Note: the PDK is modified. The flow below ran on ASAP7 with modified .lib files, in which the cells' delays, pin capacitances and power were randomly rescaled. The results are therefore not those of the original ASAP7. The other PDK files (.lef, .gds, wire RC) are unchanged.

===== src/rtl/nrzi_decode_rx.sv =====
// nrzi_decode_rx: USB full-speed receive front end. Samples the differential line once per bit
// time, locks onto SYNC (K J K J K J K K), NRZI-decodes the packet body into a serial bit stream
// framed by nrzi_sending, and detects EOP (SE0, SE0, J) and line errors.
// Optional build macro NRZI_RX_BABBLE_EN: abort a packet whose length would exceed MAX_BITS.
// All outputs are registered; a line sample taken at edge n is reflected after edge n.

module nrzi_decode_rx #(
    parameter int unsigned IDLE_J   = 8,
    parameter int unsigned MAX_BITS = 1100
) (
    input  logic        clock,
    input  logic        reset,
    input  logic        dp_in,
    input  logic        dm_in,
    output logic        nrzi_sending,
    output logic        out_bit,
    output logic        eop_seen,
    output logic        rx_err,
    output logic [15:0] bit_cnt
);

    localparam logic [2:0] ST_IDLE  = 3'd0;
    localparam logic [2:0] ST_SYNC  = 3'd1;
    localparam logic [2:0] ST_DATA  = 3'd2;
    localparam logic [2:0] ST_EOP1  = 3'd3;
    localparam logic [2:0] ST_EOP2  = 3'd4;
    localparam logic [2:0] ST_ABORT = 3'd5;

    // Bit i set means SYNC symbol i is K: K J K J K J K K.
    localparam logic [7:0] SYNC_PAT = 8'b1101_0101;

`ifdef NRZI_RX_BABBLE_EN
    localparam bit BABBLE_EN = 1'b1;
`else
    localparam bit BABBLE_EN = 1'b0;
`endif

    logic [2:0]  r_state;
    logic [2:0]  r_sync_idx;
    logic [15:0] r_j_cnt;
    logic        r_prev_j;      // previous data symbol: 1 = J, 0 = K
    logic        r_sending;
    logic        r_out_bit;
    logic        r_eop;
    logic        r_err;
    logic [15:0] r_bit_cnt;

    logic [2:0]  w_state_nxt;
    logic [2:0]  w_sync_idx_nxt;
    logic [15:0] w_j_cnt_nxt;
    logic        w_prev_j_nxt;
    logic        w_sending_nxt;
    logic        w_out_bit_nxt;
    logic        w_eop_nxt;
    logic        w_err_nxt;
    logic [15:0] w_bit_cnt_nxt;

    logic w_is_j;
    logic w_is_k;
    logic w_is_se0;
    logic w_sync_match;
    logic w_at_max;
    logic w_abort_done;

    assign w_is_j       = dp_in & ~dm_in;
    assign w_is_k       = ~dp_in & dm_in;
    assign w_is_se0     = ~dp_in & ~dm_in;
    assign w_sync_match = SYNC_PAT[r_sync_idx] ? w_is_k : w_is_j;
    // Constant-folds to 0 when the length limit is not built in.
    assign w_at_max     = BABBLE_EN && ({16'd0, r_bit_cnt} >= MAX_BITS);
    assign w_abort_done = (32'(r_j_cnt) + 32'd1) >= IDLE_J;

    // Next-state and registered-output decode for the receive state machine.
    always_comb begin
        w_state_nxt    = r_state;
        w_sync_idx_nxt = r_sync_idx;
        w_j_cnt_nxt    = r_j_cnt;
        w_prev_j_nxt   = r_prev_j;
        w_bit_cnt_nxt  = r_bit_cnt;
        w_sending_nxt  = 1'b0;
        w_out_bit_nxt  = 1'b0;
        w_eop_nxt      = 1'b0;
        w_err_nxt      = 1'b0;

        case (r_state)
            ST_IDLE: begin
                if (w_is_k) begin
                    w_state_nxt    = ST_SYNC;
                    w_sync_idx_nxt = 3'd1;
                    w_bit_cnt_nxt  = 16'd0;
                end else if (dp_in && dm_in) begin
                    w_err_nxt   = 1'b1;
                    w_state_nxt = ST_ABORT;
                    w_j_cnt_nxt = 16'd0;
                end
            end
            ST_SYNC: begin
                if (!w_sync_match) begin
                    w_err_nxt   = 1'b1;
                    w_state_nxt = ST_ABORT;
                    w_j_cnt_nxt = 16'd0;
                end else if (r_sync_idx == 3'd7) begin
                    // First data bit is decoded against the final SYNC K.
                    w_state_nxt    = ST_DATA;
                    w_prev_j_nxt   = 1'b0;
                    w_sync_idx_nxt = 3'd0;
                end else begin
                    w_sync_idx_nxt = r_sync_idx + 3'd1;
                end
            end
            ST_DATA: begin
                if (w_is_j || w_is_k) begin
                    if (w_at_max) begin
                        w_err_nxt   = 1'b1;
                        w_state_nxt = ST_ABORT;
                        w_j_cnt_nxt = 16'd0;
                    end else begin
                        // No transition decodes as 1; stuffed bits pass through untouched.
                        w_sending_nxt = 1'b1;
                        w_out_bit_nxt = (dp_in == r_prev_j);
                        w_prev_j_nxt  = dp_in;
                        w_bit_cnt_nxt = (r_bit_cnt == 16'hFFFF) ? r_bit_cnt
                                                                : r_bit_cnt + 16'd1;
                    end
                end else if (w_is_se0) begin
                    w_state_nxt = ST_EOP1;
                end else begin
                    w_err_nxt   = 1'b1;
                    w_state_nxt = ST_ABORT;
                    w_j_cnt_nxt = 16'd0;
                end
            end
            ST_EOP1: begin
                if (w_is_se0) begin
                    w_state_nxt = ST_EOP2;
                end else begin
                    w_err_nxt   = 1'b1;
                    w_state_nxt = ST_ABORT;
                    w_j_cnt_nxt = 16'd0;
                end
            end
            ST_EOP2: begin
                if (w_is_j) begin
                    w_eop_nxt   = 1'b1;
                    w_state_nxt = ST_IDLE;
                end else begin
                    w_err_nxt   = 1'b1;
                    w_state_nxt = ST_ABORT;
                    w_j_cnt_nxt = 16'd0;
                end
            end
            ST_ABORT: begin
                // Wait for a run of idle J before trusting the line again.
                if (!w_is_j) begin
                    w_j_cnt_nxt = 16'd0;
                end else if (w_abort_done) begin
                    w_state_nxt = ST_IDLE;
                    w_j_cnt_nxt = 16'd0;
                end else begin
                    w_j_cnt_nxt = r_j_cnt + 16'd1;
                end
            end
            default: begin
                w_state_nxt = ST_IDLE;
            end
        endcase
    end

    // State and output registers with asynchronous active-high reset.
    always_ff @(posedge clock or posedge reset) begin
        if (reset) begin
            r_state    <= ST_IDLE;
            r_sync_idx <= 3'd0;
            r_j_cnt    <= 16'd0;
            r_prev_j   <= 1'b1;
            r_sending  <= 1'b0;
            r_out_bit  <= 1'b0;
            r_eop      <= 1'b0;
            r_err      <= 1'b0;
            r_bit_cnt  <= 16'd0;
        end else begin
            r_state    <= w_state_nxt;
            r_sync_idx <= w_sync_idx_nxt;
            r_j_cnt    <= w_j_cnt_nxt;
            r_prev_j   <= w_prev_j_nxt;
            r_sending  <= w_sending_nxt;
            r_out_bit  <= w_out_bit_nxt;
            r_eop      <= w_eop_nxt;
            r_err      <= w_err_nxt;
            r_bit_cnt  <= w_bit_cnt_nxt;
        end
    end

    assign nrzi_sending = r_sending;
    assign out_bit      = r_out_bit;
    assign eop_seen     = r_eop;
    assign rx_err       = r_err;
    assign bit_cnt      = r_bit_cnt;

endmodule


===== config.mk =====
export PLATFORM = asap7
export DESIGN_NAME = nrzi_decode_rx
export DESIGN_NICKNAME = d
export VERILOG_FILES = /design/src/rtl/nrzi_decode_rx.sv
export SDC_FILE = /design/constraint.sdc
export NUM_CORES = 1
export LEC_CHECK = 0
export BUFFER_PORTS_ARGS = -buffer_cell BUFx2_ASAP7_75t_R
export CAP_MARGIN = 15
export CORE_MARGIN = 1.5
export CORE_UTILIZATION = 32
export CORNER = TC
export CTS_BUF_LIST = BUFx16f_ASAP7_75t_R
export CTS_CLUSTER_SIZE = 14
export DETAILED_ROUTE_END_ITERATION = 8
export GPL_TIMING_DRIVEN = 0
export SLEW_MARGIN = 20
export SYNTH_ARGS = -nofsm -noshare
export SYNTH_HDL_FRONTEND = slang
export SYNTH_SLANG_ARGS = --single-unit
export TC_NLDM_LIB_FILES = /design/modified/asap7sc7p5t_AO_RVT_TT_nldm_211120.lib /design/modified/asap7sc7p5t_INVBUF_RVT_TT_nldm_220122.lib /design/modified/asap7sc7p5t_OA_RVT_TT_nldm_211120.lib /design/modified/asap7sc7p5t_SIMPLE_RVT_TT_nldm_211120.lib /design/modified/asap7sc7p5t_SEQ_RVT_TT_nldm_220123.lib

===== constraint.sdc =====
# times in ps, capacitances in fF
create_clock -name clock -period 520 [get_ports clock]
set_input_delay 52 -clock clock [delete_from_list [all_inputs] [get_ports clock]]
set_output_delay 52 -clock clock [all_outputs]
set_load 0.5 [all_outputs]

===== asap7_excerpts/config.mk =====
# Some lines of asap7/config.mk
# A value set with ?= is a default, which the design's own settings replace.
export DONT_USE_CELLS          = *x1p*_ASAP7* *xp*_ASAP7*
export DONT_USE_CELLS          += SDF* ICG*
export MIN_ROUTING_LAYER       ?= M2
export MIN_CLK_ROUTING_LAYER   ?= M4
export MAX_ROUTING_LAYER       ?= M7

===== asap7_excerpts/tech.lef =====
# Some lines of asap7/lef/asap7_tech_1x_201209.lef
LAYER M2
  TYPE ROUTING ;
  DIRECTION HORIZONTAL ;
  WIDTH 0.018 ;
  PITCH 0.045 0.036 ;
END M2
LAYER M3
  TYPE ROUTING ;
  DIRECTION VERTICAL ;
  PITCH 0.036 ;
  WIDTH 0.018 ;
END M3
LAYER M4
  TYPE ROUTING ;
  DIRECTION HORIZONTAL ;
  PITCH 0.048 ;
  WIDTH 0.024 ;
END M4
LAYER M5
  TYPE ROUTING ;
  DIRECTION VERTICAL ;
  PITCH 0.048 ;
  WIDTH 0.024 ;
END M5
LAYER M6
  TYPE ROUTING ;
  DIRECTION HORIZONTAL ;
  PITCH 0.064 ;
  WIDTH 0.032 ;
END M6
LAYER M7
  TYPE ROUTING ;
  DIRECTION VERTICAL ;
  PITCH 0.064 ;
  WIDTH 0.032 ;
  TYPE ROUTING ;
  DIRECTION VERTICAL ;
END M7
# Some lines of asap7/lef/asap7sc7p5t_28_R_1x_220121a.lef
SITE asap7sc7p5t
  CLASS CORE ;
  SIZE 0.054 BY 0.270 ;
END asap7sc7p5t

===== asap7_excerpts/setRC.tcl =====
# Some lines of asap7/setRC.tcl
# kohm/um and fF/um, for estimates until the routed wires are extracted.
set_layer_rc -layer M2 -resistance 4.62311E-02 -capacitance 1.84542E-01
set_layer_rc -layer M3 -resistance 3.63251E-02 -capacitance 1.53955E-01
set_layer_rc -layer M4 -resistance 2.03083E-02 -capacitance 1.89434E-01
set_layer_rc -layer M5 -resistance 1.93005E-02 -capacitance 1.71593E-01
set_layer_rc -layer M6 -resistance 1.18619E-02 -capacitance 1.76146E-01
set_layer_rc -layer M7 -resistance 1.25311E-02 -capacitance 1.47030E-01
set_wire_rc -signal -resistance 3.23151E-02 -capacitance 1.73323E-01
set_wire_rc -clock -resistance 5.13971E-02 -capacitance 1.44549E-01

===== asap7_excerpts/modified/cells.lib =====
/* modified .lib (not the original values) */
/* An excerpt, not the whole library; the values are the modified ones that the flow read. It holds,
   for a selection of cell families, the type with the most instances after synthesis (run 1). It
   also covers part of the worst setup path after synthesis (run 1). Some of that path's arcs have
   their delay table, with only the index points near the path's slews and loads. Where several
   tables fit an arc's edges, the slowest sets its delay; tables that set no delay on this path are
   left out. The other tables are samples, cut to their first index points. Units and nominal
   conditions, the same in each file, are given once. Other cells, attributes and tables are
   omitted. */
/* /design/modified/asap7sc7p5t_AO_RVT_TT_nldm_211120.lib (modified) */
library (asap7sc7p5t_AO_RVT_TT_nldm_211120) {
  delay_model : table_lookup;
  capacitive_load_unit (1,ff);
  leakage_power_unit : "1pW";
  time_unit : "1ps";
  voltage_unit : "1V";
  nom_voltage : 0.7;
  lu_table_template (delay_template_7x7_x1) {
    variable_1 : input_net_transition;
    variable_2 : total_output_net_capacitance;
  }
  power_lut_template (power_template_7x7_x1) {
    variable_1 : input_transition_time;
    variable_2 : total_output_net_capacitance;
  }
  cell (AO21x1_ASAP7_75t_R) {
    area : 0.08748;
    leakage_power () {
      value : 55.8132;
    }
    pin (Y) {
      direction : output;
      function : "(A1 * A2) + (B)";
      timing () {
        related_pin : "A1";
        timing_sense : positive_unate;
        timing_type : combinational;
        cell_rise (delay_template_7x7_x1) {
          index_1 ("5, 10, 20");
          index_2 ("0.72, 1.44, 2.88");
          values ( \
            "19.1845, 22.9499, 29.7921", \
            "20.4592, 24.2228, 31.0587", \
            "22.8008, 26.5684, 33.4182" \
          );
        }
      }
      internal_power () {
        related_pin : "B";
        when : "(!A1 * !A2)";
        rise_power (power_template_7x7_x1) {
          index_1 ("5, 10, 20");
          index_2 ("0.72, 1.44, 2.88");
          values ( \
            "0.0950077, 0.0988184, 0.101938", \
            "0.0910973, 0.0946928, 0.0979273", \
            "0.0872658, 0.0902961, 0.0943779" \
          );
        }
      }
    }
    pin (A1) {
      direction : input;
      capacitance : 0.494862;
      rise_capacitance : 0.494862;
      fall_capacitance : 0.487256;
    }
    pin (A2) {
      direction : input;
      capacitance : 0.507318;
      rise_capacitance : 0.507318;
      fall_capacitance : 0.506953;
    }
    pin (B) {
      direction : input;
      capacitance : 0.507956;
      rise_capacitance : 0.502414;
      fall_capacitance : 0.507956;
    }
  }
}
/* /design/modified/asap7sc7p5t_INVBUF_RVT_TT_nldm_220122.lib (modified) */
library (asap7sc7p5t_INVBUF_RVT_TT_nldm_211120) {
  lu_table_template (delay_template_7x7_x1) {
    variable_1 : input_net_transition;
    variable_2 : total_output_net_capacitance;
  }
  cell (BUFx12f_ASAP7_75t_R) {
    area : 0.26244;
    pin (Y) {
      direction : output;
      function : "A";
      timing () {
        related_pin : "A";
        timing_sense : positive_unate;
        timing_type : combinational;
        cell_fall (delay_template_7x7_x1) {
          index_1 ("20, 40");
          index_2 ("5.76, 11.52, 23.04");
          values ( \
            "42.8125, 47.4818, 55.2624", \
            "54.6258, 59.4493, 67.4449" \
          );
        }
      }
    }
    pin (A) {
      direction : input;
      capacitance : 1.61659;
      rise_capacitance : 1.61659;
      fall_capacitance : 1.61557;
    }
  }
  cell (BUFx2_ASAP7_75t_R) {
    area : 0.0729;
    leakage_power () {
      value : 76.3986;
    }
    pin (Y) {
      direction : output;
      function : "A";
    }
    pin (A) {
      direction : input;
      capacitance : 0.368653;
      rise_capacitance : 0.368653;
      fall_capacitance : 0.368619;
    }
  }
  cell (INVx1_ASAP7_75t_R) {
    area : 0.04374;
    leakage_power () {
      value : 24.5562;
    }
    pin (Y) {
      direction : output;
      function : "!A";
      timing () {
        related_pin : "A";
        timing_sense : negative_unate;
        timing_type : combinational;
        cell_rise (delay_template_7x7_x1) {
          index_1 ("5, 10");
          index_2 ("0.72, 1.44, 2.88");
          values ( \
            "11.0514, 15.746, 24.9208", \
            "13.919, 18.5854, 27.7006" \
          );
        }
      }
    }
    pin (A) {
      direction : input;
      capacitance : 0.570334;
      rise_capacitance : 0.570334;
      fall_capacitance : 0.570075;
    }
  }
}
/* /design/modified/asap7sc7p5t_OA_RVT_TT_nldm_211120.lib (modified) */
library (asap7sc7p5t_OA_RVT_TT_nldm_211120) {
  lu_table_template (delay_template_7x7_x1) {
    variable_1 : input_net_transition;
    variable_2 : total_output_net_capacitance;
  }
  cell (OA211x2_ASAP7_75t_R) {
    area : 0.11664;
    pin (Y) {
      direction : output;
      function : "(A1 * B * C) + (A2 * B * C)";
      timing () {
        related_pin : "B";
        timing_sense : positive_unate;
        timing_type : combinational;
        when : "(A1 * A2 * C)";
        cell_fall (delay_template_7x7_x1) {
          index_1 ("20, 40");
          index_2 ("1.44, 2.88");
          values ( \
            "47.7616, 52.5492", \
            "56.7961, 61.5204" \
          );
        }
      }
    }
    pin (A1) {
      direction : input;
      capacitance : 0.429521;
      rise_capacitance : 0.425148;
      fall_capacitance : 0.429521;
    }
    pin (A2) {
      direction : input;
      capacitance : 0.454879;
      rise_capacitance : 0.454653;
      fall_capacitance : 0.454879;
    }
    pin (B) {
      direction : input;
      capacitance : 0.346555;
      rise_capacitance : 0.346555;
      fall_capacitance : 0.341043;
    }
    pin (C) {
      direction : input;
      capacitance : 0.35592;
      rise_capacitance : 0.35592;
      fall_capacitance : 0.348353;
    }
  }
  cell (OA21x2_ASAP7_75t_R) {
    area : 0.10206;
    leakage_power () {
      value : 128.032;
    }
    pin (Y) {
      direction : output;
      function : "(A1 * B) + (A2 * B)";
    }
    pin (A1) {
      direction : input;
      capacitance : 0.488122;
      rise_capacitance : 0.481488;
      fall_capacitance : 0.488122;
    }
    pin (A2) {
      direction : input;
      capacitance : 0.514704;
      rise_capacitance : 0.513853;
      fall_capacitance : 0.514704;
    }
    pin (B) {
      direction : input;
      capacitance : 0.503936;
      rise_capacitance : 0.503936;
      fall_capacitance : 0.497298;
    }
  }
}
/* /design/modified/asap7sc7p5t_SIMPLE_RVT_TT_nldm_211120.lib (modified) */
library (asap7sc7p5t_SIMPLE_RVT_TT_nldm_211120) {
  lu_table_template (delay_template_7x7_x1) {
    variable_1 : input_net_transition;
    variable_2 : total_output_net_capacitance;
  }
  power_lut_template (power_template_7x7_x1) {
    variable_1 : input_transition_time;
    variable_2 : total_output_net_capacitance;
  }
  cell (AND3x1_ASAP7_75t_R) {
    area : 0.08748;
    leakage_power () {
      value : 75.57;
    }
    pin (Y) {
      direction : output;
      function : "(A * B * C)";
      timing () {
        related_pin : "B";
        timing_sense : positive_unate;
        timing_type : combinational;
        cell_rise (delay_template_7x7_x1) {
          index_1 ("10, 20, 40");
          index_2 ("0.72, 1.44");
          values ( \
            "35.4271, 40.9236", \
            "38.752, 44.217", \
            "44.476, 50.1283" \
          );
        }
      }
      internal_power () {
        related_pin : "C";
        rise_power (power_template_7x7_x1) {
          index_1 ("5, 10");
          index_2 ("0.72, 1.44, 2.88");
          values ( \
            "0.103842, 0.108372, 0.11324", \
            "0.100427, 0.104749, 0.109647" \
          );
        }
      }
    }
    pin (A) {
      direction : input;
      capacitance : 0.401033;
      rise_capacitance : 0.400589;
      fall_capacitance : 0.401033;
    }
    pin (B) {
      direction : input;
      capacitance : 0.37605;
      rise_capacitance : 0.37605;
      fall_capacitance : 0.367949;
    }
    pin (C) {
      direction : input;
      capacitance : 0.375557;
      rise_capacitance : 0.375557;
      fall_capacitance : 0.366708;
    }
  }
  cell (NAND2x1_ASAP7_75t_R) {
    area : 0.08748;
    leakage_power () {
      value : 79.3749;
    }
    pin (Y) {
      direction : output;
      function : "(!A) + (!B)";
    }
    pin (A) {
      direction : input;
      capacitance : 0.930772;
      rise_capacitance : 0.930772;
      fall_capacitance : 0.896733;
    }
    pin (B) {
      direction : input;
      capacitance : 0.930911;
      rise_capacitance : 0.929512;
      fall_capacitance : 0.930911;
    }
  }
  cell (NAND3x2_ASAP7_75t_R) {
    area : 0.2916;
    pin (Y) {
      direction : output;
      function : "(!A) + (!B) + (!C)";
      timing () {
        related_pin : "C";
        timing_sense : negative_unate;
        timing_type : combinational;
        cell_rise (delay_template_7x7_x1) {
          index_1 ("5, 10, 20");
          index_2 ("1.44, 2.88");
          values ( \
            "16.3936, 19.8668", \
            "18.3564, 21.8895", \
            "22.4717, 25.8508" \
          );
        }
      }
    }
    pin (A) {
      direction : input;
      capacitance : 2.48521;
      rise_capacitance : 2.4775;
      fall_capacitance : 2.48521;
    }
    pin (B) {
      direction : input;
      capacitance : 2.42931;
      rise_capacitance : 2.42931;
      fall_capacitance : 2.33361;
    }
    pin (C) {
      direction : input;
      capacitance : 2.24159;
      rise_capacitance : 2.24159;
      fall_capacitance : 2.13166;
    }
  }
  cell (NOR2x1_ASAP7_75t_R) {
    area : 0.08748;
    leakage_power () {
      value : 52.5202;
    }
    pin (Y) {
      direction : output;
      function : "(!A * !B)";
      timing () {
        related_pin : "A";
        timing_sense : negative_unate;
        timing_type : combinational;
        cell_rise (delay_template_7x7_x1) {
          index_1 ("5, 10, 20");
          index_2 ("0.72, 1.44");
          values ( \
            "18.0425, 23.4967", \
            "20.9655, 26.4628", \
            "25.6065, 31.7235" \
          );
        }
      }
    }
    pin (A) {
      direction : input;
      capacitance : 0.710966;
      rise_capacitance : 0.684258;
      fall_capacitance : 0.710966;
    }
    pin (B) {
      direction : input;
      capacitance : 0.722198;
      rise_capacitance : 0.722198;
      fall_capacitance : 0.720444;
    }
  }
  cell (OR3x1_ASAP7_75t_R) {
    area : 0.08748;
    leakage_power () {
      value : 73.102;
    }
    pin (Y) {
      direction : output;
      function : "(A) + (B) + (C)";
    }
    pin (A) {
      direction : input;
      capacitance : 0.561934;
      rise_capacitance : 0.561934;
      fall_capacitance : 0.559941;
    }
    pin (B) {
      direction : input;
      capacitance : 0.525409;
      rise_capacitance : 0.514656;
      fall_capacitance : 0.525409;
    }
    pin (C) {
      direction : input;
      capacitance : 0.525681;
      rise_capacitance : 0.513924;
      fall_capacitance : 0.525681;
    }
  }
  cell (OR5x1_ASAP7_75t_R) {
    area : 0.11664;
    pin (Y) {
      direction : output;
      function : "(A) + (B) + (C) + (D) + (E)";
      timing () {
        related_pin : "E";
        timing_sense : positive_unate;
        timing_type : combinational;
        cell_fall (delay_template_7x7_x1) {
          index_1 ("10, 20, 40");
          index_2 ("0.72, 1.44, 2.88");
          values ( \
            "82.8236, 90.8708, 103.84", \
            "86.1783, 94.2348, 107.193", \
            "91.9288, 100.01, 112.95" \
          );
        }
      }
    }
    pin (A) {
      direction : input;
      capacitance : 0.490828;
      rise_capacitance : 0.490828;
      fall_capacitance : 0.489532;
    }
    pin (B) {
      direction : input;
      capacitance : 0.446184;
      rise_capacitance : 0.435248;
      fall_capacitance : 0.446184;
    }
    pin (C) {
      direction : input;
      capacitance : 0.444606;
      rise_capacitance : 0.433357;
      fall_capacitance : 0.444606;
    }
    pin (D) {
      direction : input;
      capacitance : 0.445204;
      rise_capacitance : 0.434189;
      fall_capacitance : 0.445204;
    }
    pin (E) {
      direction : input;
      capacitance : 0.480647;
      rise_capacitance : 0.468834;
      fall_capacitance : 0.480647;
    }
  }
  cell (TIEHIx1_ASAP7_75t_R) {
    area : 0.04374;
    leakage_power () {
      value : 0.84176;
    }
    pin (H) {
      direction : output;
      function : "1";
    }
  }
  cell (XNOR2x2_ASAP7_75t_R) {
    area : 0.16038;
    leakage_power () {
      value : 115.903;
    }
    pin (Y) {
      direction : output;
      function : "(A * B) + (!A * !B)";
      timing () {
        related_pin : "A";
        timing_sense : positive_unate;
        timing_type : combinational;
        when : "B";
        cell_rise (delay_template_7x7_x1) {
          index_1 ("5, 10");
          index_2 ("1.44, 2.88, 5.76");
          values ( \
            "34.1865, 39.956, 49.8639", \
            "35.989, 41.7577, 51.6676" \
          );
        }
      }
    }
    pin (A) {
      direction : input;
      capacitance : 0.680859;
      rise_capacitance : 0.677875;
      fall_capacitance : 0.680859;
    }
    pin (B) {
      direction : input;
      capacitance : 0.658244;
      rise_capacitance : 0.658244;
      fall_capacitance : 0.585039;
    }
  }
}
/* /design/modified/asap7sc7p5t_SEQ_RVT_TT_nldm_220123.lib (modified) */
library (asap7sc7p5t_SEQ_RVT_TT_nldm_220123) {
  lu_table_template (delay_template_7x7) {
    variable_1 : input_net_transition;
    variable_2 : total_output_net_capacitance;
  }
  power_lut_template (passive_power_template_7x1) {
    variable_1 : input_transition_time;
  }
  cell (DFFASRHQNx1_ASAP7_75t_R) {
    area : 0.37908;
    leakage_power () {
      value : 147.163;
    }
    pin (QN) {
      direction : output;
      function : "IQN";
      timing () {
        related_pin : "CLK";
        timing_sense : non_unate;
        timing_type : rising_edge;
        cell_fall (delay_template_7x7) {
          index_1 ("5, 10, 20");
          index_2 ("0.72, 1.44");
          values ( \
            "101.494, 112.778", \
            "104.814, 116.124", \
            "111.327, 122.641" \
          );
        }
      }
    }
    pin (CLK) {
      direction : input;
      capacitance : 0.361061;
      rise_capacitance : 0.361061;
      fall_capacitance : 0.359655;
      internal_power () {
        when : "(!D * !RESETN * !SETN * !QN)";
        rise_power (passive_power_template_7x1) {
          index_1 ("5, 10, 20");
          values ( \
            "0.275024, 0.272031, 0.267005" \
          );
        }
      }
    }
    pin (D) {
      direction : input;
      capacitance : 0.43811;
      rise_capacitance : 0.43811;
      fall_capacitance : 0.435829;
    }
    pin (RESETN) {
      direction : input;
      capacitance : 0.577036;
      rise_capacitance : 0.577036;
      fall_capacitance : 0.575113;
    }
    pin (SETN) {
      direction : input;
      capacitance : 0.841971;
      rise_capacitance : 0.840247;
      fall_capacitance : 0.841971;
    }
    ff (IQN,IQNN) {
      clear : "!SETN";
      clocked_on : "CLK";
      next_state : "!D";
      preset : "!RESETN";
    }
  }
}

Results with the modified .lib:
; ---- Word-level counts from Yosys, hierarchy flattened
; Memories as Yosys holds them, arrays and structs flattened.
; Index checks and enable logic that the tools add are counted.
[word_totals]
register_bits = 43
rom_bits = 8
out_inout_bits = 20
elab_cells = 102
n_memories = 1
[memory_table]
columns = name, words, width, read_ports, rd_ports_with_merged_regs, write_ports, line
row1 = (name not given), 8, 1, 1, 0, 0, 68  ; assign w_sync_match = SYNC_PAT[r_sync_idx] ? w_is_k : w_is_j;
[op_classes]
n_addsub = 4
magnitude_cmp = 2
eq_ne = 22
mux = 47
n_bitwise = 5
n_reduce_logical = 12
[op_table]
columns = cell, count
row1 = $mux 16, 11
row2 = $pmux 16 s6, 1
row3 = $mux 3, 12
row4 = $add 16x1->16 const B, 2
row5 = $pmux 16 s2, 1
row6 = $ne 2x2->1 const B, 12
row7 = $mux 1, 18
row8 = $pmux 3 s6, 1
row9 = $add 16x1->17 const B, 1
row10 = $ge 17x4->1 const B, 1
row11 = $eq 16x16->1 const B, 1
row12 = $eq 3x3->1 const B, 3
row13 = $reduce_and 4->1, 2
row14 = $eq 3x2->1 const B, 2
row15 = $ne 3x3->1 const B, 2
row16 = $pmux 3 s2, 1
row17 = $reduce_and 6->1, 1
row18 = $reduce_bool 2->1, 3
row19 = $reduce_bool 6->1, 1
row20 = $pmux 1 s5, 1
row21 = $reduce_and 5->1, 1
row22 = $lt 3x4->1 const B, 1
row23 = $add 3x1->3 const B, 1
row24 = $and 1x1->1, 3
row25 = other kinds (8), 9

; ---- Longest topological paths before layout
; Gate-level depths: netlist (run 1).
[logic_depth]
ltp_word = 5
ltp_mapped = 9
mapped_depth_nobuf = 6

; ---- Worst setup path after synthesis (run 1)
; OpenSTA, ideal clock, no wires.
[synth_path]
path_kind = register to register
start = reg r_state[1]
end = reg r_bit_cnt[12], in the netlist bit_cnt[12]
t_arrival_ps = 512.7
slack_ps = -31.2
stages_incl_launch_ff = 9
n_path_buf = 3
synth_period_minus_slack_ps = 551.2
path_cell_list = DFFASRHQNx1 > BUFx6f > OR3x1 > OR5x1 > OA211x2 > BUFx12f > NAND3x2 > AND3x1 > BUFx6f
[synth_between]
elab_chain_len = 3
[synth_lines]
columns = element, line
row1 = start: declaration, 38  ; logic [2:0] r_state;
row2 = start signal: assignment, 182  ; r_state <= w_state_nxt;
row3 = $eq 3x2->1 / $logic_not 3->1 (equally long branches), 85  ; case (r_state)
row4 = $ne 2x2->1 (no source line) / $reduce_bool 2->1 (equally long branches), n/a
row5 = $reduce_and 4->1 (no source line), n/a
row6 = end signal: assignment, 190  ; r_bit_cnt <= w_bit_cnt_nxt;
row7 = end: declaration, 46  ; logic [15:0] r_bit_cnt;
; Several ways; a longest one is shown, not always the timed one.
; A chain may end at the register's enable or synchronous reset.

; ---- Worst setup path after layout (run 1)
[layout_path]
start = reg r_bit_cnt[9], in the netlist bit_cnt[9]
end = reg r_bit_cnt[8], in the netlist bit_cnt[8]
[layout_between]
elab_chain_len = 3
[layout_lines]
columns = element, line
row1 = $eq 16x16->1, 122  ; w_bit_cnt_nxt = (r_bit_cnt == 16'hFFFF) ? r_bit_cnt
row2 = $ne 2x2->1 (no source line), n/a
row3 = $reduce_and 4->1 (no source line), n/a
; Every way passes these cells.

; ---- The excerpt's cells in the synthesized netlist (run 1)
[synth_cell_usage]
columns = cell, count, area_um2
row1 = DFFASRHQNx1, 30, 11.372
row2 = INVx1, 30, 1.312
row3 = AO21x1, 20, 1.750
row4 = AND3x1, 17, 1.487
row5 = OR3x1, 16, 1.400
row6 = BUFx2, 16, 1.166
row7 = NAND2x1, 12, 1.050
row8 = OA21x2, 10, 1.021
row9 = NOR2x1, 10, 0.875
row10 = OA211x2, 4, 0.467
row11 = OR5x1, 4, 0.467
row12 = XNOR2x2, 3, 0.481
row13 = NAND3x2, 1, 0.292
row14 = BUFx12f, 1, 0.262
row15 = TIEHIx1, 1, 0.044
row16 = types not in the excerpt (21), 74, 8.733
row17 = total, 249, 32.178

; ---- Worst setup path after synthesis (run 1), arc by arc
; OpenSTA, ideal clock, no wires.
[synth_path_start]
path_kind = register to register
launch_clk_at_ps = 0.0
[synth_path_arcs]
columns = cell, arc, edge_in_out, in_slew_ps, fanout, output_load_fF, arc_delay_ps, t_out_ps
row1 = DFFASRHQNx1, CLK to QN, rise to fall, 0.0, 2, 1.40, 108.8, 108.8
row2 = BUFx6f, A to Y, fall to fall, 53.1, 10, 5.30, 63.4, 172.2
row3 = OR3x1, B to Y, fall to fall, 24.6, 2, 1.41, 63.1, 235.3
row4 = OR5x1, E to Y, fall to fall, 32.3, 1, 0.34, 85.5, 320.7
row5 = OA211x2, B to Y, fall to fall, 23.8, 1, 1.62, 50.1, 370.8
row6 = BUFx12f, A to Y, fall to fall, 20.1, 9, 7.54, 44.3, 415.1
row7 = NAND3x2, C to Y, fall to rise, 19.4, 2, 1.17, 21.6, 436.7
row8 = AND3x1, B to Y, rise to rise, 22.4, 1, 0.83, 40.3, 477.0
row9 = BUFx6f, A to Y, rise to rise, 21.4, 1, 0.44, 35.7, 512.7
[synth_capture]
t_arrival_ps = 512.7
required_time_ps = 481.5
slack_ps = -31.2

Results with the modified .lib:
==> results of run 1 <==
routing by layer:
metal	share of wire, %	wire (um)
M7	0	0
M6	0	0
M5	3.1	20
M4	6.2	40
M3	47	305
M2	44	283
where the power goes:
part | leakage, nW | internal [mW] | switching (mW) | total, mW
Clock | 1.51 | 0.0678 | 0.0260 | 0.0939
Combinational | 16.6 | 0.106 | 0.0855 | 0.191
Sequential | 2.35 | 0.0815 | 0.0153 | 0.0968
Total | 20.5 | 0.255 | 0.127 | 0.382
final cells by class:
type                       instances  area (um2)
buffer                            19        1.74
clock buffer                       5        1.60
clock inverter                     3       0.175
fill                             508        55.9
inverter                          33        1.52
multi-input combinational        158        17.2
sequential                        30        11.4
tap                               72        2.10
tie                               30        1.31
timing repair buffer              40        4.20
flip-flops by register name, indices dropped and copies added, names as in the netlist:
signal        flops
bit_cnt          16
eop_seen          1
nrzi_sending      1
out_bit           1
r_j_cnt           3
r_prev_j          1
r_state           3
r_sync_idx        3
rx_err            1
repair_timing:
| action | in CTS | in global routing |
|---|---|---|
| gates cloned | 1 | 0 |
| endpoints found under the hold margin | 14 | 0 |
| gates resized for setup | 3 | 7 |
| setup buffers | 10 | 6 |
| setup endpoints to repair | 10 | 12 |
| pin swaps | 11 | 12 |
| hold buffers | 1 | 0 |
cells in the mapped netlist, drive strengths merged, types with 2 or more instances:
| master | n |
|---|---|
| BUF | 28 |
| NAND3 | 2 |
| OR3 | 16 |
| OA21 | 10 |
| DFFASRHQN | 30 |
| AND5 | 3 |
| OAI21 | 5 |
| NOR3 | 4 |
| AOI211 | 5 |
| AND3 | 17 |
| OR2 | 4 |
| NOR2 | 10 |
| OA211 | 4 |
| AOI22 | 2 |
| INV | 33 |
| AND2 | 12 |
| AO211 | 2 |
| NAND2 | 13 |
| OR4 | 9 |
| AND4 | 7 |
| AO21 | 20 |
| OR5 | 4 |
| XNOR2 | 3 |
tightest hold or removal path: stages:
cell	delay (ps)
BUFx2	29
BUFx2	39
INVx2	45
cells by family after synthesis:
| logic type | share of synthesized area (%) |
|---|---|
| other cells | 0.136 |
| buf+inv | 13.0 |
| xor+xnor | 1.50 |
| compound gates | 19.3 |
| flops | 35.3 |
| simple gates | 30.8 |
how the worst min path moves through the flow:
stage,start,endpoint,slack [ps],cells past startpoint
after floorplan,reset,bit_cnt[0]$_DFFE_PP0P_,66,1
after global placement,r_j_cnt[2]$_DFFE_PP0P_,r_j_cnt[2]$_DFFE_PP0P_,106,1
after detailed placement,reset,rx_err$_DFF_PP0_,72,2
after CTS,reset,rx_err$_DFF_PP0_,18,3
after global routing,reset,rx_err$_DFF_PP0_,23,3
final,reset,bit_cnt[14]$_DFFE_PP0P_,16,3
metrics by stage:
stage / instances / setup TNS [ps]
after CTS: 389 / -61.3
after detailed placement: 374 / -249
after floorplan: 278 / -74.9
after global routing: 390 / -19.7
final: 390 / -5.23
after global placement: 373 / -279
==> results.sh, run 1 <==
export IMPL_cp_start_kind="register"
export IMPL_yosysWarnings=1
export IMPL_critPathKind="reg -> reg"
export IMPL_ys_flop_type="DFFASRHQNx1"
export IMPL_rsz0062_at_grt="true"
export IMPL_finClkSkew_ps=4.24
export IMPL_status="finished, violations left"
export IMPL_clk_root_buffer_cell="BUFx16f"
export IMPL_ys_types=36
export IMPL_dpl_hpwl_um=475
export IMPL_num_rows=36
export IMPL_power_density_mw_per_mm2=9270
export IMPL_routabilityCongestion=0.518
export IMPL_numCtsBuffers=5
export IMPL_finalSetupViolations=1
export IMPL_drt_iter0_drc=50
export IMPL_globalRoutem4Util_pct=1.38
export IMPL_design_die_area_um2=170
export IMPL_cts_sinks=30
export IMPL_synth_avg_cell_area_um2=0.129
export IMPL_p_leak_nw=20.5
export IMPL_grt_pass1_wl_um=1080
export IMPL_finalHoldViolCount=0
export IMPL_insertion_delay_ps=80
export IMPL_timing_rr_start="bit_cnt[9]$_DFFE_PP0P_"
export IMPL_antenna_left=0
export IMPL_setup_ws_ps=-5.23
export IMPL_maxCapViolCount=0
export IMPL_yosys_area_top_type="DFFASRHQNx1"
export IMPL_synth_area_leaders="DFFASRHQNx1 (35%), AO21x1 (5.4%), AND3x1 (4.6%)"
export IMPL_post_route_util_pct=42.4
export IMPL_initial_utilization_pct=33.1
export IMPL_final_common_cell="BUFx2"
export IMPL_cts_tree="built"
export IMPL_use_m2_pct=11.8
export IMPL_synth_seq_area_share_pct=35.3
export IMPL_post_route_drc_count=0
export IMPL_ios=24
export IMPL_dpl_cell_area_um2=37.6
export IMPL_hold_slack_ps=16.5
export IMPL_critPathCaptureType="register"
export IMPL_r2r_cells=5
export IMPL_synthesis_area_um2=32.2
export IMPL_fp_dieW_um=13.0
export IMPL_core_um2=97.1
export IMPL_min_path_type="in -> async"
export IMPL_track_usage_pct=4.95
export IMPL_gr_max_usage_layer="M2"
export IMPL_wl_per_cell_um=1.67
export IMPL_fmax_mhz=1900
export IMPL_violations="setup timing"
export IMPL_tightest_slew_ps=98.8
export IMPL_drt_wl_total_um=650
export IMPL_grt_max_degree=17
export IMPL_clockBufferDepth=2
export IMPL_port_buffer_count=23
export IMPL_mostFrequentLayoutCells="BUFx2 (35), DFFASRHQNx1 (30), TIEHIx1 (30)"
export IMPL_reg2reg_setup_slack_ps=-5
export IMPL_critical_path_depth=5
export IMPL_synth_top_area_share_pct=35.3
export IMPL_dr_pass1_iters=2
export IMPL_via_per_inst=6.13
export IMPL_area_growth_syn_to_layout_pct=28.0
export IMPL_ys_ff_latch=30
export IMPL_first_global_vias=2239
export IMPL_crit_fanout=5
export IMPL_htreeDepth=2
export IMPL_worstSetupEndpoint="bit_cnt[8]$_DFFE_PP0P_"
export IMPL_critPathRequiredTime_ps=570
export IMPL_slew_headroom_pct=69.1
export IMPL_slowest_delay_ps=141
export IMPL_cp_num_buf_inv=0
export IMPL_clk_pin_slew_ps=19
export IMPL_worstPathCellList="OR4x1, OR5x1, OA211x2, XNOR2x2, AND2x4"
export IMPL_n_antenna_cell=0
export IMPL_slowest_stage="DFFASRHQNx1"
export IMPL_irDropWorstVdd_v=0.00258
export IMPL_use_m3_pct=9.36
export IMPL_cp_top_family="simple AND/OR/NAND/NOR gates"
export IMPL_crit_start="bit_cnt[9]$_DFFE_PP0P_"
export IMPL_grt_overflow=0
export IMPL_post_route_period_util_pct=101
export IMPL_crit_arrival_ps=575
export IMPL_slew_viol_final=0
export IMPL_drive_gt1_share_pct=36.5
export IMPL_stdcell_area_um2=41.2
export IMPL_fp_dieH_um=13.0
export IMPL_reg2reg_to="bit_cnt[8]$_DFFE_PP0P_"
export IMPL_syn_inst=249
export IMPL_pre_cts_slack_ps=-41.7
export IMPL_vias=2392
export IMPL_async_flop_share_pct=100
export IMPL_finalPower_mw=0.382
export IMPL_fin_crit_ps=525
export IMPL_nets=321
Note: power is estimated with default switching activity, not from simulation.
==> inputs of run 2 (changes only) <==
==> constraint.sdc (replaced) <==
# times in ps, capacitances in fF
create_clock -name clock -period 459 [get_ports clock]
set_input_delay 45.9 -clock clock [delete_from_list [all_inputs] [get_ports clock]]
set_output_delay 45.9 -clock clock [all_outputs]
set_load 0.5 [all_outputs]
Results with the modified .lib:
==> run 2 against run 1 <==
Compared with the run above:
- the run still ends with setup timing unresolved
- via count up 3.0%
- sequential power up 14%
- non-clock buffer count up 1
- combinational power up 20%
- routed wire length up 0.62%
- maximum frequency up 0.21%
- design area up 2.2%
- die area unchanged
- clock skew down 0.65 ps
- flip-flop and latch count unchanged
- largest power group unchanged
- highest routed layer unchanged
==> results.sh, run 2 (synthesis results as in run 1) <==
export IMPL_power_density_mw_per_mm2=10900
export IMPL_largest_reg_flops=16
export IMPL_post_route_drc_count=0
export IMPL_design_die_area_um2=170
export IMPL_via_per_inst=6.32
export IMPL_slowest_delay_ps=126
export IMPL_grt_pass1_wl_um=1070
export IMPL_setup_ws_ps=-65.1
export IMPL_antenna_left=0
export IMPL_fp_dieW_um=13.0
export IMPL_violations="setup timing"
export IMPL_n_antenna_cell=0
export IMPL_status="finished, violations left"
export IMPL_num_rows=36
export IMPL_tightest_slew_ps=101
export IMPL_grt_max_degree=17
export IMPL_mostFrequentLayoutCells="BUFx2 (31), DFFASRHQNx1 (30), TIEHIx1 (30)"
export IMPL_numCtsBuffers=5
export IMPL_min_path_type="in -> async"
export IMPL_critPathRequiredTime_ps=507
export IMPL_nets=322
export IMPL_timing_rr_start="r_state[1]$_DFFE_PP0P_"
export IMPL_vias=2463
export IMPL_slowest_stage="DFFASRHQNx1"
export IMPL_wl_per_cell_um=1.68
export IMPL_m4_length_um=46
export IMPL_cts_sinks=30
export IMPL_finalPower_mw=0.458
export IMPL_clockBufferDepth=2
export IMPL_crit_arrival_ps=572
export IMPL_dpl_cell_area_um2=37.7
export IMPL_dpl_hpwl_um=473
export IMPL_first_global_vias=2216
export IMPL_area_growth_syn_to_layout_pct=30.8
export IMPL_cts_tree="built"
export IMPL_grt_overflow=0
export IMPL_m3_length_um=324
export IMPL_slew_viol_final=0
export IMPL_finalHoldViolCount=0
export IMPL_final_common_cell="BUFx2"
export IMPL_finClkSkew_ps=3.59
export IMPL_drive_gt1_share_pct=37.4
export IMPL_drt_wl_total_um=654
export IMPL_cp_top_family="simple AND/OR/NAND/NOR gates"
export IMPL_finalSetupViolations=17
export IMPL_post_route_util_pct=43.3
export IMPL_insertion_delay_ps=79
export IMPL_p_leak_nw=21.7
export IMPL_drt_iter0_drc=50
export IMPL_clk_root_buffer_cell="BUFx16f"
export IMPL_fmax_mhz=1910
export IMPL_fin_crit_ps=524
export IMPL_irDropWorstVdd_v=0.00315
export IMPL_worstPathCellList="BUFx6f, OR3x1, OR5x1, OA211x2, XNOR2x2, AND2x2"
export IMPL_initial_utilization_pct=33.1
export IMPL_crit_fanout=5
export IMPL_clk_pin_slew_ps=17
export IMPL_slew_headroom_pct=68.4
export IMPL_port_buffer_count=23
export IMPL_post_route_period_util_pct=114
export IMPL_routabilityCongestion=0.512
export IMPL_rsz0062_at_grt="true"
export IMPL_fp_dieH_um=13.0
export IMPL_crit_start="r_state[1]$_DFFE_PP0P_"
export IMPL_core_um2=97.1
export IMPL_critPathKind="reg -> reg"
export IMPL_cp_start_kind="register"
export IMPL_ios=24
export IMPL_dr_pass1_iters=4
export IMPL_htreeDepth=2
export IMPL_track_usage_pct=4.88
export IMPL_hold_slack_ps=12.5
export IMPL_critPathCaptureType="register"
export IMPL_num_fill_cells=486
export IMPL_wl_m2_um=263
export IMPL_stdcell_area_um2=42.1
export IMPL_maxCapViolCount=0
export IMPL_critical_path_depth=6
export IMPL_cp_num_buf_inv=1
export IMPL_r2r_cells=6
run 2: changes by cell type in the layout (fill, tap and decap cells not counted):
cell / previous run / this run
AND3x1: 17 / 16
AND3x2: 0 / 1
AND4x1: 7 / 6
AND4x2: 0 / 1
BUFx12f: 1 / 3
BUFx16f: 5 / 6
BUFx2: 35 / 31
BUFx6f: 19 / 22
INVx1: 29 / 28
INVx3: 1 / 0
run 2: power by group:
| part | switching (mW) | leakage [nW] | internal, mW |
|---|---|---|---|
| clock network | 0.0282 | 1.73 | 0.0901 |
| logic | 0.0995 | 17.6 | 0.130 |
| registers | 0.0173 | 2.35 | 0.0923 |
run 2: final cells by class:
cell class / instances / area (um2) / share of cell area [%]
Inverter: 33 / 1.53 / 3.64
Sequential cell: 30 / 11.4 / 27.0
Tie cell: 30 / 1.31 / 3.12
Clock inverter: 1 / 0.0437 / 0.104
Timing Repair Buffer: 44 / 5.02 / 11.9
Tap cell: 72 / 2.10 / 4.99
Clock buffer: 6 / 1.92 / 4.57
Multi-Input combinational cell: 158 / 17.2 / 40.9
Buffer: 16 / 1.59 / 3.78
run 2: what timing repair did:
item,4_1_cts,5_1_grt
gates cloned,1,0
pin swaps,19,16
endpoints found under the setup margin,19,23
setup buffers,14,5
resized for setup,13,6
hold endpoints to repair,13,0
hold buffers,1,0
run 2: worst register-to-register path: cells and delay by family (launching register included):
family	cells	stage delay (ps)
XOR/XNOR	1	55
buffers and inverters	1	64
flip-flops	1	126
AO/OA/AOI/OAI	1	72
AND/OR/NAND/NOR	3	177
run 2: routing by layer:
layer / part of all wire [%] / GRT usage [%]
M7: 0 / 0
M6: 0 / 0
M5: 2.9 / 1.74
M4: 7.0 / 1.26
M3: 50 / 9.40
M2: 40 / 11.4
run 2: metrics by stage:
step / cells / setup slack [ps] / setup TNS [ps]
2_1_floorplan: 278 / -85.8 / -645
3_3_place_gp: 373 / -106 / -1026
3_5_place_dp: 374 / -103 / -996
4_1_cts: 389 / -68.7 / -647
5_1_grt: 390 / -82.8 / -852
6_report: 390 / -65.1 / -657
run 2: final timing paths:
kind / to / slack (ps)
min in group clock: bit_cnt[13]$_DFFE_PP0P_ / 54
worst max register to register: bit_cnt[8]$_DFFE_PP0P_ / -65
worst min-delay path: r_state[2]$_DFFE_PP0P_ / 12
worst min register to register: r_prev_j$_DFFE_PP1P_ / 108
max in group asynchronous: bit_cnt[7]$_DFFE_PP0P_ / 337
worst max-delay path: bit_cnt[8]$_DFFE_PP0P_ / -65
